--- src/rtl/phone_cmd_pkg.sv ---
// rtl/phone_cmd_pkg.sv - shared constants, command ids and state types for the phone command receiver
package phone_cmd_pkg;

    localparam logic [7:0] SYNC_BYTE  = 8'hAA;
    localparam logic [7:0] CHK_XOR    = 8'h55;
    localparam logic [3:0] ASSIST_MAX = 4'd10;

    typedef enum logic [7:0] {
        CMD_HR_CAP     = 8'h01,
        CMD_MOTOR_MODE = 8'h02,
        CMD_ASSIST     = 8'h03
    } cmd_e;

    typedef enum logic [1:0] {
        HUNT     = 2'd0,
        GOT_SYNC = 2'd1,
        GOT_CMD  = 2'd2,
        GOT_DATA = 2'd3
    } parser_state_t;

    typedef enum logic [1:0] {
        IDLE  = 2'd0,
        START = 2'd1,
        DATA  = 2'd2,
        STOP  = 2'd3
    } uart_state_t;

    function automatic logic [7:0] clamp_u8(input logic [7:0] v,
                                            input logic [7:0] lo,
                                            input logic [7:0] hi);
        if (v < lo)
            return lo;
        else if (v > hi)
            return hi;
        else
            return v;
    endfunction

endpackage

--- src/rtl/uart_rx_core.sv ---
// rtl/uart_rx_core.sv - 8N1 oversampling UART receiver with start-glitch rejection and stop-bit check
module uart_rx_core
    import phone_cmd_pkg::*;
#(
    parameter int DIV        = 27,
    parameter int OVERSAMPLE = 16
) (
    input  logic       clk,
    input  logic       reset,
    input  logic       rx,
    output logic       byte_valid,
    output logic [7:0] data_byte,
    output logic       frame_err
);

    localparam int DIV_W  = (DIV > 1) ? $clog2(DIV) : 1;
    localparam int TICK_W = $clog2(OVERSAMPLE);
    localparam logic [DIV_W-1:0]  DIV_LAST  = DIV_W'(DIV - 1);
    localparam logic [TICK_W-1:0] MID_TICK  = TICK_W'(OVERSAMPLE / 2 - 1);
    localparam logic [TICK_W-1:0] LAST_TICK = TICK_W'(OVERSAMPLE - 1);

    uart_state_t       state, state_nxt;
    logic              rx_meta, rx_sync, rx_prev;
    logic [DIV_W-1:0]  div_cnt;
    logic [TICK_W-1:0] tick_cnt;
    logic [2:0]        bit_cnt;
    logic [7:0]        shift;

    logic tick, fall, sample;
    logic start_bit, shift_en, stop_ok, stop_bad;

    assign tick   = (div_cnt == DIV_LAST);
    assign fall   = rx_prev & ~rx_sync;
    // START samples half a bit in; every later sample is a full bit after the previous one
    assign sample = tick && (tick_cnt == ((state == START) ? MID_TICK : LAST_TICK));

    always_ff @(posedge clk) begin
        if (reset)
            state <= IDLE;
        else
            state <= state_nxt;
    end

    always_comb begin
        state_nxt = state;
        case (state)
            IDLE:  if (fall) state_nxt = START;
            START: if (sample) state_nxt = rx_sync ? IDLE : DATA;
            DATA:  if (sample && bit_cnt == 3'd7) state_nxt = STOP;
            STOP:  if (sample) state_nxt = IDLE;
            default: state_nxt = IDLE;
        endcase
    end

    always_comb begin
        start_bit = (state == IDLE) && fall;
        shift_en  = (state == DATA) && sample;
        stop_ok   = (state == STOP) && sample && rx_sync;
        stop_bad  = (state == STOP) && sample && !rx_sync;
    end

    always_ff @(posedge clk) begin
        if (reset) begin
            rx_meta    <= 1'b1;
            rx_sync    <= 1'b1;
            rx_prev    <= 1'b1;
            div_cnt    <= '0;
            tick_cnt   <= '0;
            bit_cnt    <= '0;
            shift      <= '0;
            byte_valid <= 1'b0;
            frame_err  <= 1'b0;
            data_byte  <= '0;
        end else begin
            rx_meta    <= rx;
            rx_sync    <= rx_meta;
            rx_prev    <= rx_sync;
            byte_valid <= stop_ok;
            frame_err  <= stop_bad;
            if (start_bit) begin
                div_cnt  <= '0;
                tick_cnt <= '0;
                bit_cnt  <= '0;
            end else begin
                div_cnt <= tick ? '0 : div_cnt + DIV_W'(1);
                if (tick)
                    tick_cnt <= sample ? '0 : tick_cnt + TICK_W'(1);
            end
            if (shift_en) begin
                shift   <= {rx_sync, shift[7:1]};
                bit_cnt <= bit_cnt + 3'd1;
            end
            if (stop_ok)
                data_byte <= shift;
        end
    end

endmodule

--- src/rtl/phone_cmd_rx.sv ---
// rtl/phone_cmd_rx.sv - phone link command frame parser driving heart-rate cap, motor mode and assist level
module phone_cmd_rx
    import phone_cmd_pkg::*;
#(
    parameter int CLK_HZ         = 50_000_000,
    parameter int BAUD           = 115200,
    parameter int OVERSAMPLE     = 16,
    parameter int HR_CAP_DEFAULT = 200,
    parameter int HR_CAP_MIN     = 60,
    parameter int HR_CAP_MAX     = 220,
    parameter int TIMEOUT_CYC    = 500_000
) (
    input  logic       clk,
    input  logic       reset,
    input  logic       rx,
    output logic [7:0] heart_cap,
    output logic [1:0] motor_mode,
    output logic [3:0] assist_level,
    output logic       cmd_strobe,
    output logic [7:0] cmd_id,
    output logic       rx_byte_valid,
    output logic [7:0] rx_byte,
    output logic [7:0] frame_err_cnt,
    output logic [7:0] cksum_err_cnt
);

    localparam int DIV  = CLK_HZ / (BAUD * OVERSAMPLE);
    localparam int TO_W = $clog2(TIMEOUT_CYC + 1);
    localparam logic [TO_W-1:0] TO_LAST = TO_W'(TIMEOUT_CYC);

    logic frame_err;

    uart_rx_core #(
        .DIV        (DIV),
        .OVERSAMPLE (OVERSAMPLE)
    ) u_core (
        .clk        (clk),
        .reset      (reset),
        .rx         (rx),
        .byte_valid (rx_byte_valid),
        .data_byte  (rx_byte),
        .frame_err  (frame_err)
    );

    parser_state_t   state, state_nxt;
    logic [7:0]      cmd_reg, data_reg;
    logic [TO_W-1:0] idle_cnt;
    logic            cmd_known, chk_ok, apply, chk_err, timeout_hit;

    assign cmd_known = (cmd_reg == CMD_HR_CAP) || (cmd_reg == CMD_MOTOR_MODE) ||
                       (cmd_reg == CMD_ASSIST);
    assign chk_ok    = (rx_byte == (cmd_reg ^ data_reg ^ CHK_XOR));

    always_ff @(posedge clk) begin
        if (reset)
            state <= HUNT;
        else
            state <= state_nxt;
    end

    always_comb begin
        state_nxt = state;
        if (rx_byte_valid) begin
            case (state)
                HUNT:     if (rx_byte == SYNC_BYTE) state_nxt = GOT_SYNC;
                GOT_SYNC: state_nxt = GOT_CMD;
                GOT_CMD:  state_nxt = GOT_DATA;
                default:  state_nxt = HUNT;
            endcase
        end else if (timeout_hit) begin
            state_nxt = HUNT;
        end
    end

    always_comb begin
        apply       = (state == GOT_DATA) && rx_byte_valid && chk_ok && cmd_known;
        chk_err     = (state == GOT_DATA) && rx_byte_valid && !(chk_ok && cmd_known);
        timeout_hit = (state != HUNT) && (idle_cnt == TO_LAST);
    end

    always_ff @(posedge clk) begin
        if (reset) begin
            cmd_reg       <= '0;
            data_reg      <= '0;
            idle_cnt      <= '0;
            heart_cap     <= 8'(HR_CAP_DEFAULT);
            motor_mode    <= '0;
            assist_level  <= '0;
            cmd_id        <= '0;
            cmd_strobe    <= 1'b0;
            frame_err_cnt <= '0;
            cksum_err_cnt <= '0;
        end else begin
            cmd_strobe <= apply;
            if (rx_byte_valid)
                idle_cnt <= '0;
            else if (idle_cnt != TO_LAST)
                idle_cnt <= idle_cnt + TO_W'(1);
            if (rx_byte_valid && state == GOT_SYNC)
                cmd_reg <= rx_byte;
            if (rx_byte_valid && state == GOT_CMD)
                data_reg <= rx_byte;
            if (apply) begin
                cmd_id <= cmd_reg;
                case (cmd_reg)
                    CMD_HR_CAP:
                        heart_cap <= clamp_u8(data_reg, 8'(HR_CAP_MIN), 8'(HR_CAP_MAX));
                    CMD_MOTOR_MODE:
                        motor_mode <= data_reg[1:0];
                    CMD_ASSIST:
                        assist_level <= (data_reg > 8'(ASSIST_MAX)) ? ASSIST_MAX : data_reg[3:0];
                    default: ;
                endcase
            end
            if (chk_err && cksum_err_cnt != 8'hFF)
                cksum_err_cnt <= cksum_err_cnt + 8'd1;
            if (frame_err && frame_err_cnt != 8'hFF)
                frame_err_cnt <= frame_err_cnt + 8'd1;
        end
    end

endmodule

--- config.mk ---
export PLATFORM = asap7
export DESIGN_NAME = phone_cmd_rx
export DESIGN_NICKNAME = d
export VERILOG_FILES = /design/src/rtl/phone_cmd_pkg.sv /design/src/rtl/uart_rx_core.sv /design/src/rtl/phone_cmd_rx.sv
export SDC_FILE = /design/constraint.sdc
export NUM_CORES = 1
export LEC_CHECK = 0
export BUFFER_PORTS_ARGS = -buffer_cell BUFx4_ASAP7_75t_R
export CORE_ASPECT_RATIO = 1.5
export CORE_UTILIZATION = 50
export CORNER = BC
export CTS_CLUSTER_SIZE = 30
export DETAILED_ROUTE_END_ITERATION = 8
export PLACE_DENSITY = 0.75
export RECOVER_POWER = 25
export SKIP_CTS_REPAIR_TIMING = 1
export SYNTH_ARGS = -nofsm -noshare
export SYNTH_HDL_FRONTEND = slang
export SYNTH_HIERARCHICAL = 1
export SYNTH_MINIMUM_KEEP_SIZE = 0
export SYNTH_SLANG_ARGS = --single-unit
--- constraint.sdc ---
# times in ps, capacitances in fF
create_clock -name clk -period 225 [get_ports clk]
set_input_delay 22.5 -clock clk [delete_from_list [all_inputs] [get_ports clk]]
set_output_delay 22.5 -clock clk [all_outputs]
set_load 10 [all_outputs]
--- asap7_excerpts/config.mk ---
# From asap7/config.mk (excerpt)
# The design's config.mk overrides what is set with ?=.
export DONT_USE_CELLS          = *x1p*_ASAP7* *xp*_ASAP7*
export DONT_USE_CELLS          += SDF* ICG*
export IO_PLACER_H             ?= M4
export IO_PLACER_V             ?= M5
export PLACE_DENSITY ?= 0.60
export MIN_ROUTING_LAYER       ?= M2
export MIN_CLK_ROUTING_LAYER   ?= M4
export MAX_ROUTING_LAYER       ?= M7
--- asap7_excerpts/tech.lef ---
# From asap7/lef/asap7_tech_1x_201209.lef (excerpt)
LAYER M1
  TYPE ROUTING ;
  DIRECTION VERTICAL ;
  PITCH 0.036 ;
  WIDTH 0.018 ;
END M1
LAYER M2
  TYPE ROUTING ;
  DIRECTION HORIZONTAL ;
  WIDTH 0.018 ;
  PITCH 0.045 0.036 ;
END M2
LAYER M3
  TYPE ROUTING ;
  DIRECTION VERTICAL ;
  PITCH 0.036 ;
  WIDTH 0.018 ;
END M3
LAYER M4
  TYPE ROUTING ;
  DIRECTION HORIZONTAL ;
  PITCH 0.048 ;
  WIDTH 0.024 ;
END M4
LAYER M5
  TYPE ROUTING ;
  DIRECTION VERTICAL ;
  PITCH 0.048 ;
  WIDTH 0.024 ;
END M5
LAYER M6
  TYPE ROUTING ;
  DIRECTION HORIZONTAL ;
  PITCH 0.064 ;
  WIDTH 0.032 ;
END M6
LAYER M7
  TYPE ROUTING ;
  DIRECTION VERTICAL ;
  PITCH 0.064 ;
  WIDTH 0.032 ;
  TYPE ROUTING ;
  DIRECTION VERTICAL ;
END M7
# From asap7/lef/asap7sc7p5t_28_R_1x_220121a.lef (excerpt)
SITE asap7sc7p5t
  CLASS CORE ;
  SIZE 0.054 BY 0.270 ;
END asap7sc7p5t
--- asap7_excerpts/setRC.tcl ---
# From asap7/setRC.tcl (excerpt)
# Resistance in kohm and capacitance in fF, per um of wire. Final timing uses extracted values instead.
set_layer_rc -layer M2 -resistance 4.62311E-02 -capacitance 1.84542E-01
set_layer_rc -layer M3 -resistance 3.63251E-02 -capacitance 1.53955E-01
set_layer_rc -layer M4 -resistance 2.03083E-02 -capacitance 1.89434E-01
set_layer_rc -layer M5 -resistance 1.93005E-02 -capacitance 1.71593E-01
set_layer_rc -layer M6 -resistance 1.18619E-02 -capacitance 1.76146E-01
set_layer_rc -layer M7 -resistance 1.25311E-02 -capacitance 1.47030E-01
set_wire_rc -signal -resistance 3.23151E-02 -capacitance 1.73323E-01
set_wire_rc -clock -resistance 5.13971E-02 -capacitance 1.44549E-01
--- asap7_excerpts/cells.lib ---
/* Parts of the Liberty data used for synthesis and timing (excerpt, values as in the source). It
   holds, for a selection of cell families, the type with the most instances after synthesis. Some
   cells of the worst setup path after synthesis are included. Delay tables are given for some arcs
   of that path, cut to the rows and columns near its slews and loads. All files have the units and
   conditions of the first. Everything else is left out. */
/* asap7/lib/NLDM/asap7sc7p5t_INVBUF_RVT_FF_nldm_220122.lib.gz */
library (asap7sc7p5t_INVBUF_RVT_FF_nldm_211120) {
  delay_model : table_lookup;
  capacitive_load_unit (1,ff);
  leakage_power_unit : "1pW";
  time_unit : "1ps";
  voltage_unit : "1V";
  nom_temperature : 0;
  nom_voltage : 0.77;
  operating_conditions (PVT_0P77V_0C) {
    process : 1;
    temperature : 0;
    voltage : 0.77;
  }
  lu_table_template (delay_template_7x7_x1) {
    variable_1 : input_net_transition;
    variable_2 : total_output_net_capacitance;
  }
  cell (BUFx2_ASAP7_75t_R) {
    area : 0.0729;
    pin (Y) {
      direction : output;
      function : "A";
      timing () {
        related_pin : "A";
        timing_sense : positive_unate;
        timing_type : combinational;
        cell_fall (delay_template_7x7_x1) {
          index_1 ("5, 10");
          index_2 ("5.76, 11.52");
          values ( \
            "19.421, 26.363", \
            "21.0313, 27.9712" \
          );
        }
      }
    }
    pin (A) {
      direction : input;
      capacitance : 0.577042;
    }
  }
  cell (INVx1_ASAP7_75t_R) {
    area : 0.04374;
    leakage_power () {
      value : 32.6162;
    }
    pin (Y) {
      direction : output;
      function : "!A";
      timing () {
        related_pin : "A";
        timing_sense : negative_unate;
        timing_type : combinational;
        cell_rise (delay_template_7x7_x1) {
          index_1 ("10, 20");
          index_2 ("5.76, 11.52, 23.04");
          values ( \
            "20.1878, 35.2695, 65.3812", \
            "23.6779, 38.7117, 68.7532" \
          );
        }
        cell_fall (delay_template_7x7_x1) {
          index_1 ("80, 160");
          index_2 ("0.72, 1.44");
          values ( \
            "11.6061, 16.525", \
            "14.0438, 20.6049" \
          );
        }
      }
    }
    pin (A) {
      direction : input;
      capacitance : 0.683716;
    }
  }
}
/* asap7/lib/NLDM/asap7sc7p5t_OA_RVT_FF_nldm_211120.lib.gz */
library (asap7sc7p5t_OA_RVT_FF_nldm_211120) {
  lu_table_template (delay_template_7x7_x1) {
    variable_1 : input_net_transition;
    variable_2 : total_output_net_capacitance;
  }
  cell (OA211x2_ASAP7_75t_R) {
    area : 0.11664;
    leakage_power () {
      value : 109.87;
    }
    pin (Y) {
      direction : output;
      function : "(A1 * B * C) + (A2 * B * C)";
    }
    pin (A1) {
      direction : input;
      capacitance : 0.541166;
    }
    pin (A2) {
      direction : input;
      capacitance : 0.570419;
    }
    pin (B) {
      direction : input;
      capacitance : 0.437017;
    }
    pin (C) {
      direction : input;
      capacitance : 0.447261;
    }
  }
  cell (OA21x2_ASAP7_75t_R) {
    area : 0.10206;
    pin (Y) {
      direction : output;
      function : "(A1 * B) + (A2 * B)";
      timing () {
        related_pin : "A1";
        timing_sense : positive_unate;
        timing_type : combinational;
        cell_rise (delay_template_7x7_x1) {
          index_1 ("40, 80");
          index_2 ("1.44, 2.88");
          values ( \
            "24.225, 26.8158", \
            "29.7245, 32.3504" \
          );
        }
      }
    }
    pin (A1) {
      direction : input;
      capacitance : 0.618357;
    }
    pin (A2) {
      direction : input;
      capacitance : 0.64849;
    }
    pin (B) {
      direction : input;
      capacitance : 0.636321;
    }
  }
}
/* asap7/lib/NLDM/asap7sc7p5t_SIMPLE_RVT_FF_nldm_211120.lib.gz */
library (asap7sc7p5t_SIMPLE_RVT_FF_nldm_250407) {
  lu_table_template (delay_template_7x7) {
    variable_1 : input_net_transition;
    variable_2 : total_output_net_capacitance;
  }
  cell (AND3x1_ASAP7_75t_R) {
    area : 0.08748;
    cell_leakage_power : 64.4823;
    leakage_power () {
      value : 64.4823;
    }
    pin (Y) {
      direction : output;
      function : "(A * B * C)";
    }
    pin (A) {
      direction : input;
      capacitance : 0.653322;
    }
    pin (B) {
      direction : input;
      capacitance : 0.612447;
    }
    pin (C) {
      direction : input;
      capacitance : 0.645417;
    }
  }
  cell (NAND2x1_ASAP7_75t_R) {
    area : 0.08748;
    cell_leakage_power : 73.0228;
    leakage_power () {
      value : 73.0228;
    }
    pin (Y) {
      direction : output;
      function : "(!A) + (!B)";
    }
    pin (A) {
      direction : input;
      capacitance : 1.07898;
    }
    pin (B) {
      direction : input;
      capacitance : 1.08055;
    }
  }
  cell (NOR3x1_ASAP7_75t_R) {
    area : 0.16038;
    pin (Y) {
      direction : output;
      function : "(!A * !B * !C)";
      timing () {
        related_pin : "C";
        timing_sense : negative_unate;
        timing_type : combinational;
        cell_rise (delay_template_7x7) {
          index_1 ("20, 40, 80");
          index_2 ("5.76, 11.52");
          values ( \
            "25.0658, 40.0496", \
            "28.3482, 43.5199", \
            "32.9777, 49.6062" \
          );
        }
      }
    }
    pin (A) {
      direction : input;
      capacitance : 1.43523;
    }
    pin (B) {
      direction : input;
      capacitance : 1.39649;
    }
    pin (C) {
      direction : input;
      capacitance : 1.3572;
    }
  }
  cell (OR3x1_ASAP7_75t_R) {
    area : 0.08748;
    pin (Y) {
      direction : output;
      function : "(A) + (B) + (C)";
      timing () {
        related_pin : "C";
        timing_sense : positive_unate;
        timing_type : combinational;
        cell_fall (delay_template_7x7) {
          index_1 ("10, 20, 40");
          index_2 ("2.88, 5.76");
          values ( \
            "27.4568, 34.8433", \
            "29.1497, 36.5426", \
            "31.9081, 39.4055" \
          );
        }
      }
    }
    pin (A) {
      direction : input;
      capacitance : 0.653695;
    }
    pin (B) {
      direction : input;
      capacitance : 0.613187;
    }
    pin (C) {
      direction : input;
      capacitance : 0.646268;
    }
  }
}
/* asap7/lib/NLDM/asap7sc7p5t_SEQ_RVT_FF_nldm_220123.lib */
library (asap7sc7p5t_SEQ_RVT_FF_nldm_220123) {
  lu_table_template (delay_template_7x7) {
    variable_1 : input_net_transition;
    variable_2 : total_output_net_capacitance;
  }
  cell (DFFHQNx1_ASAP7_75t_R) {
    area : 0.2916;
    leakage_power () {
      value : 150.698;
    }
    pin (QN) {
      direction : output;
      function : "IQN";
      timing () {
        related_pin : "CLK";
        timing_sense : non_unate;
        timing_type : rising_edge;
        cell_fall (delay_template_7x7) {
          index_1 ("5, 10");
          index_2 ("0.72, 1.44");
          values ( \
            "32.221, 35.789", \
            "33.746, 37.3171" \
          );
        }
      }
    }
    pin (CLK) {
      direction : input;
      capacitance : 0.52201;
    }
    pin (D) {
      direction : input;
      capacitance : 0.62135;
    }
    ff (IQN,IQNN) {
      clocked_on : "CLK";
      next_state : "!D";
    }
  }
}
---- Cells and area after synthesis, for the excerpt's cell types ----
cells by type
  cell type                      number  area of all instances (um^2)
  DFFHQNx1                       111     32.368
  INVx1                          92      4.024
  NAND2x1                        41      3.587
  OA211x2                        39      4.549
  AND3x1                         38      3.324
  OR3x1                          25      2.187
  BUFx2                          22      1.604
  OA21x2                         17      1.735
  NOR3x1                         4       0.642
  types not in the excerpt (29)  257     30.749
  total                          646     84.768

---- Slew, load and delay along the worst setup path after synthesis ----
No wires, ideal clock.
launch
  kind .................................... reg2reg
  clock arrival at the launching flip-flop .. 0.0 ps
arc by arc
  cell type  timing arc  edges         input transition (ps)  load capacitance (fF)  arc delay (ps)
  DFFHQNx1   CLK -> QN   rise -> fall  0.0                    0.68                   30.5
  INVx1      A -> Y      fall -> rise  12.7                   15.09                  45.5
  INVx1      A -> Y      rise -> fall  90.8                   1.29                   16.0
  OR3x1      C -> Y      fall -> fall  22.4                   4.35                   33.3
  OR4x1      D -> Y      fall -> fall  26.1                   0.58                   27.9
  BUFx2      A -> Y      fall -> fall  9.6                    7.51                   23.0
  NOR3x1     C -> Y      fall -> rise  21.5                   6.17                   26.4
  OA21x2     A1 -> Y     rise -> rise  42.0                   0.62                   23.0
end of the path
  arrival time ............................ 225.7 ps
  data required time ...................... 209.9 ps
  path slack .............................. -15.8 ps

==> out/results.tsv <==
stage	metric	value	unit
cells_and_area	largest_reg_flops	19	
clock_network	cts_buffers	9	
setup_path	cp-end-kind	flop	
synthesis	synth_flop_cell	DFFHQNx1	
cells_and_area	final_core_utilization	0.578	
floorplan	fp-row-count	58	
sta	final.setup.worst_slack	6.31	ps
sta	fin_skew	5.23	ps
setup_path	max_stage_delay	51	ps
cells_and_area	nNetsFinal	720	
cells_and_area	final_area	95.8	um^2
setup_path	slowest_stage	DFFHQNx1	
min_path	whs_endpoint	u_core/shift[6]	
synthesis	seq_area_frac_synth	0.382	
sta	period_needed	219	ps
synthesis	synth_cell_type_count	38	
cells_and_area	final_cell_mix	DFFHQNx1 (111), INVx1 (88), NAND2x1 (41), OA211x2 (39), BUFx4 (39)	
sta	finalSetupViolations	0	
sta	fmax	4570	MHz
cells_and_area	syn_to_final_growth	13.0	%
min_path	min_path_cells	3	
grt	grt_pass1_wl	2.57	mm
clock_network	cts_tree	built	
sta	worst_slew_pin_slew	104	ps
detailed_routing	drt_iter0_drc	166	
setup_path	cp-start-kind	flop	
cells_and_area	diodes	0	
grt	grt_use_total	0.0850	
sta	fin_crit_sh	0.972	
setup_path	critPathMaxFanout	10	
sta	fin_setup_tns	0	ps
clock_network	insertion_delay	54	ps
clock_network	cts_buffer_depth	2	
min_path	hp-class	in2reg	
cells_and_area	drive_above_1_share	0.361	
clock_network	clockRootBuffer	BUFx4	
synthesis	async_flop_share	0	
synthesis	syn_nets	649	
detailed_routing	vias	5848	
cells_and_area	instances_no_fill	838	
floorplan	coreArea	166	um^2
grt	grt_max_degree	33	
clock_network	htree_levels	3	
detailed_routing	drc	0	
floorplan	ios	51	
floorplan	start_util	0.511	
placed_design	dp_slack	4.21	ps
grt	grt_pass1_vias	5758	
job	maxCapViolCount	0	
min_path	min_from	reset	
status	status	completed	
synthesis	avgSynthCellArea	0.131	um^2
detailed_routing	wl_per_cell	1.87	um
placed_design	gp_congestion	0.526	
sta	maxSlewHeadroom	0.674	
sta	finalMaxSlewViolations	0	
placed_design	place_inst	818	
synthesis	syn_inst	646	
floorplan	die_area	227	um^2
clock_network	clk_pin_slew	27	ps
synthesis	yosys_warnings	33	
setup_path	path_cells	OR5x1, OR4x1, OR3x1, XOR2x2, AND2x2	
pwr	leakagePower	0.0646	uW
setup_path	critPathRequiredTime	271	ps
floorplan	die_w	12.6	um
setup_path	rrSetupSlack	6	ps
placed_design	dpl_cell_area	93.8	um^2
placed_design	dp_hpwl	1.20	mm
synthesis	synth-seq-cells	111	
placed_design	port_buffers	50	
grt	grt_overflow	0	
detailed_routing	vias_per_cell	6.98	
setup_path	critical_path_class	reg2reg	
detailed_routing	wl	1.57	mm
detailed_routing	drtPass1Iterations	4	
sta	grt_setup_unrepaired	no	
synthesis	syn-cell-area	84.8	um^2
setup_path	r2r-start	idle_cnt[1]	
cells_and_area	largest_register	idle_cnt	
setup_path	arrival	265	ps
clock_network	clkSinkCount	111	
floorplan	die-height	17.9	um
pwr	power_density	12800	nW/um^2
detailed_routing	ant_nets	0	
pwr	ir_drop	6510	uV
sta	hold_viol	0	
setup_path	r2r_cells	5	
setup_path	timing.rr.end	idle_cnt[12]	
cells_and_area	final_common_cell	DFFHQNx1	
## area by class of cell
type | instances | area (um^2)
Fill cell | 876 | 69.9
Tap cell | 116 | 3.38
Timing Repair Buffer | 97 | 8.70
Sequential cell | 111 | 32.4
Clock inverter | 7 | 1.49
Multi-Input combinational cell | 405 | 44.8
Inverter | 93 | 4.14
Clock buffer | 9 | 0.919
## synthesized netlist by cell type (2+ instances only)
cell type / instances / area (um^2)
AOI211x1: 12 / 2.10
BUFx2: 22 / 1.60
AO31x2: 3 / 0.700
NAND2x1: 41 / 3.59
AND3x1: 38 / 3.32
OR5x1: 18 / 2.10
AND2x2: 29 / 2.54
BUFx6f: 6 / 0.875
BUFx4f: 2 / 0.233
OA211x2: 39 / 4.55
XNOR2x2: 18 / 2.89
NAND3x1: 4 / 0.642
AO21x1: 14 / 1.22
AND5x1: 16 / 1.87
NOR2x1: 25 / 2.19
XNOR2x1: 3 / 0.525
XOR2x2: 12 / 1.92
AOI21x1: 2 / 0.233
OR3x1: 25 / 2.19
INVx1: 92 / 4.02
OA21x2: 17 / 1.74
OAI21x1: 12 / 1.40
BUFx3: 6 / 0.525
AND4x1: 23 / 2.35
AO221x1: 2 / 0.292
NOR3x1: 4 / 0.642
DFFHQNx1: 111 / 32.4
OR2x2: 14 / 1.22
OA31x2: 8 / 1.75
OR4x1: 20 / 2.04
## logic make-up after synthesis
logic type	after synthesis	share of synthesized area
flops	111	0.382
fa+ha+maj	1	0.00155
simple gates	259	0.294
compound gates	111	0.168
buf+inv	130	0.0894
xor+xnor	34	0.0650
## through the flow
step	hold WS, ps	total power (uW)
after floorplan	27.1	819
after global routing	4.94	1250
after global placement	31.1	827
after CTS	-13.8	1230
after detailed placement	31.4	827
final	4.71	1230
## layer usage
layer / routed length [um] / global-route usage
M5: 32 / 0.0223
M4: 85 / 0.0234
M7: 0 / 0
M3: 912 / 0.205
M2: 536 / 0.156
M6: 0 / 0
## where the power goes
| part | total (uW) | switching, uW | internal, uW |
|---|---|---|---|
| Sequential | 747 | 3.87 | 744 |
| Combinational | 50.1 | 31.0 | 19.0 |
| Clock | 430 | 299 | 131 |
| Total | 1230 | 334 | 894 |
## worst max-delay path by stage
stage | end | slack (ps) | startpoint | cells past startpoint
after floorplan | heart_cap[4] | 1 | u_core/data_byte[6] | 7
after global routing | idle_cnt[12] | 0.4 | idle_cnt[1] | 5
final | idle_cnt[12] | 6 | idle_cnt[1] | 5
after global placement | idle_cnt[12] | 8 | idle_cnt[1] | 5
after detailed placement | idle_cnt[12] | 4 | idle_cnt[1] | 5
after CTS | heart_cap[5] | 7 | cmd_reg[7] | 6
## worst max-delay path, delay by kind of cell, from the launching register on
family,cells,cell delay [ps]
flops,1,51
xor+xnor,1,28
simple gates,4,133
Power figures use the tool's default switching activity.
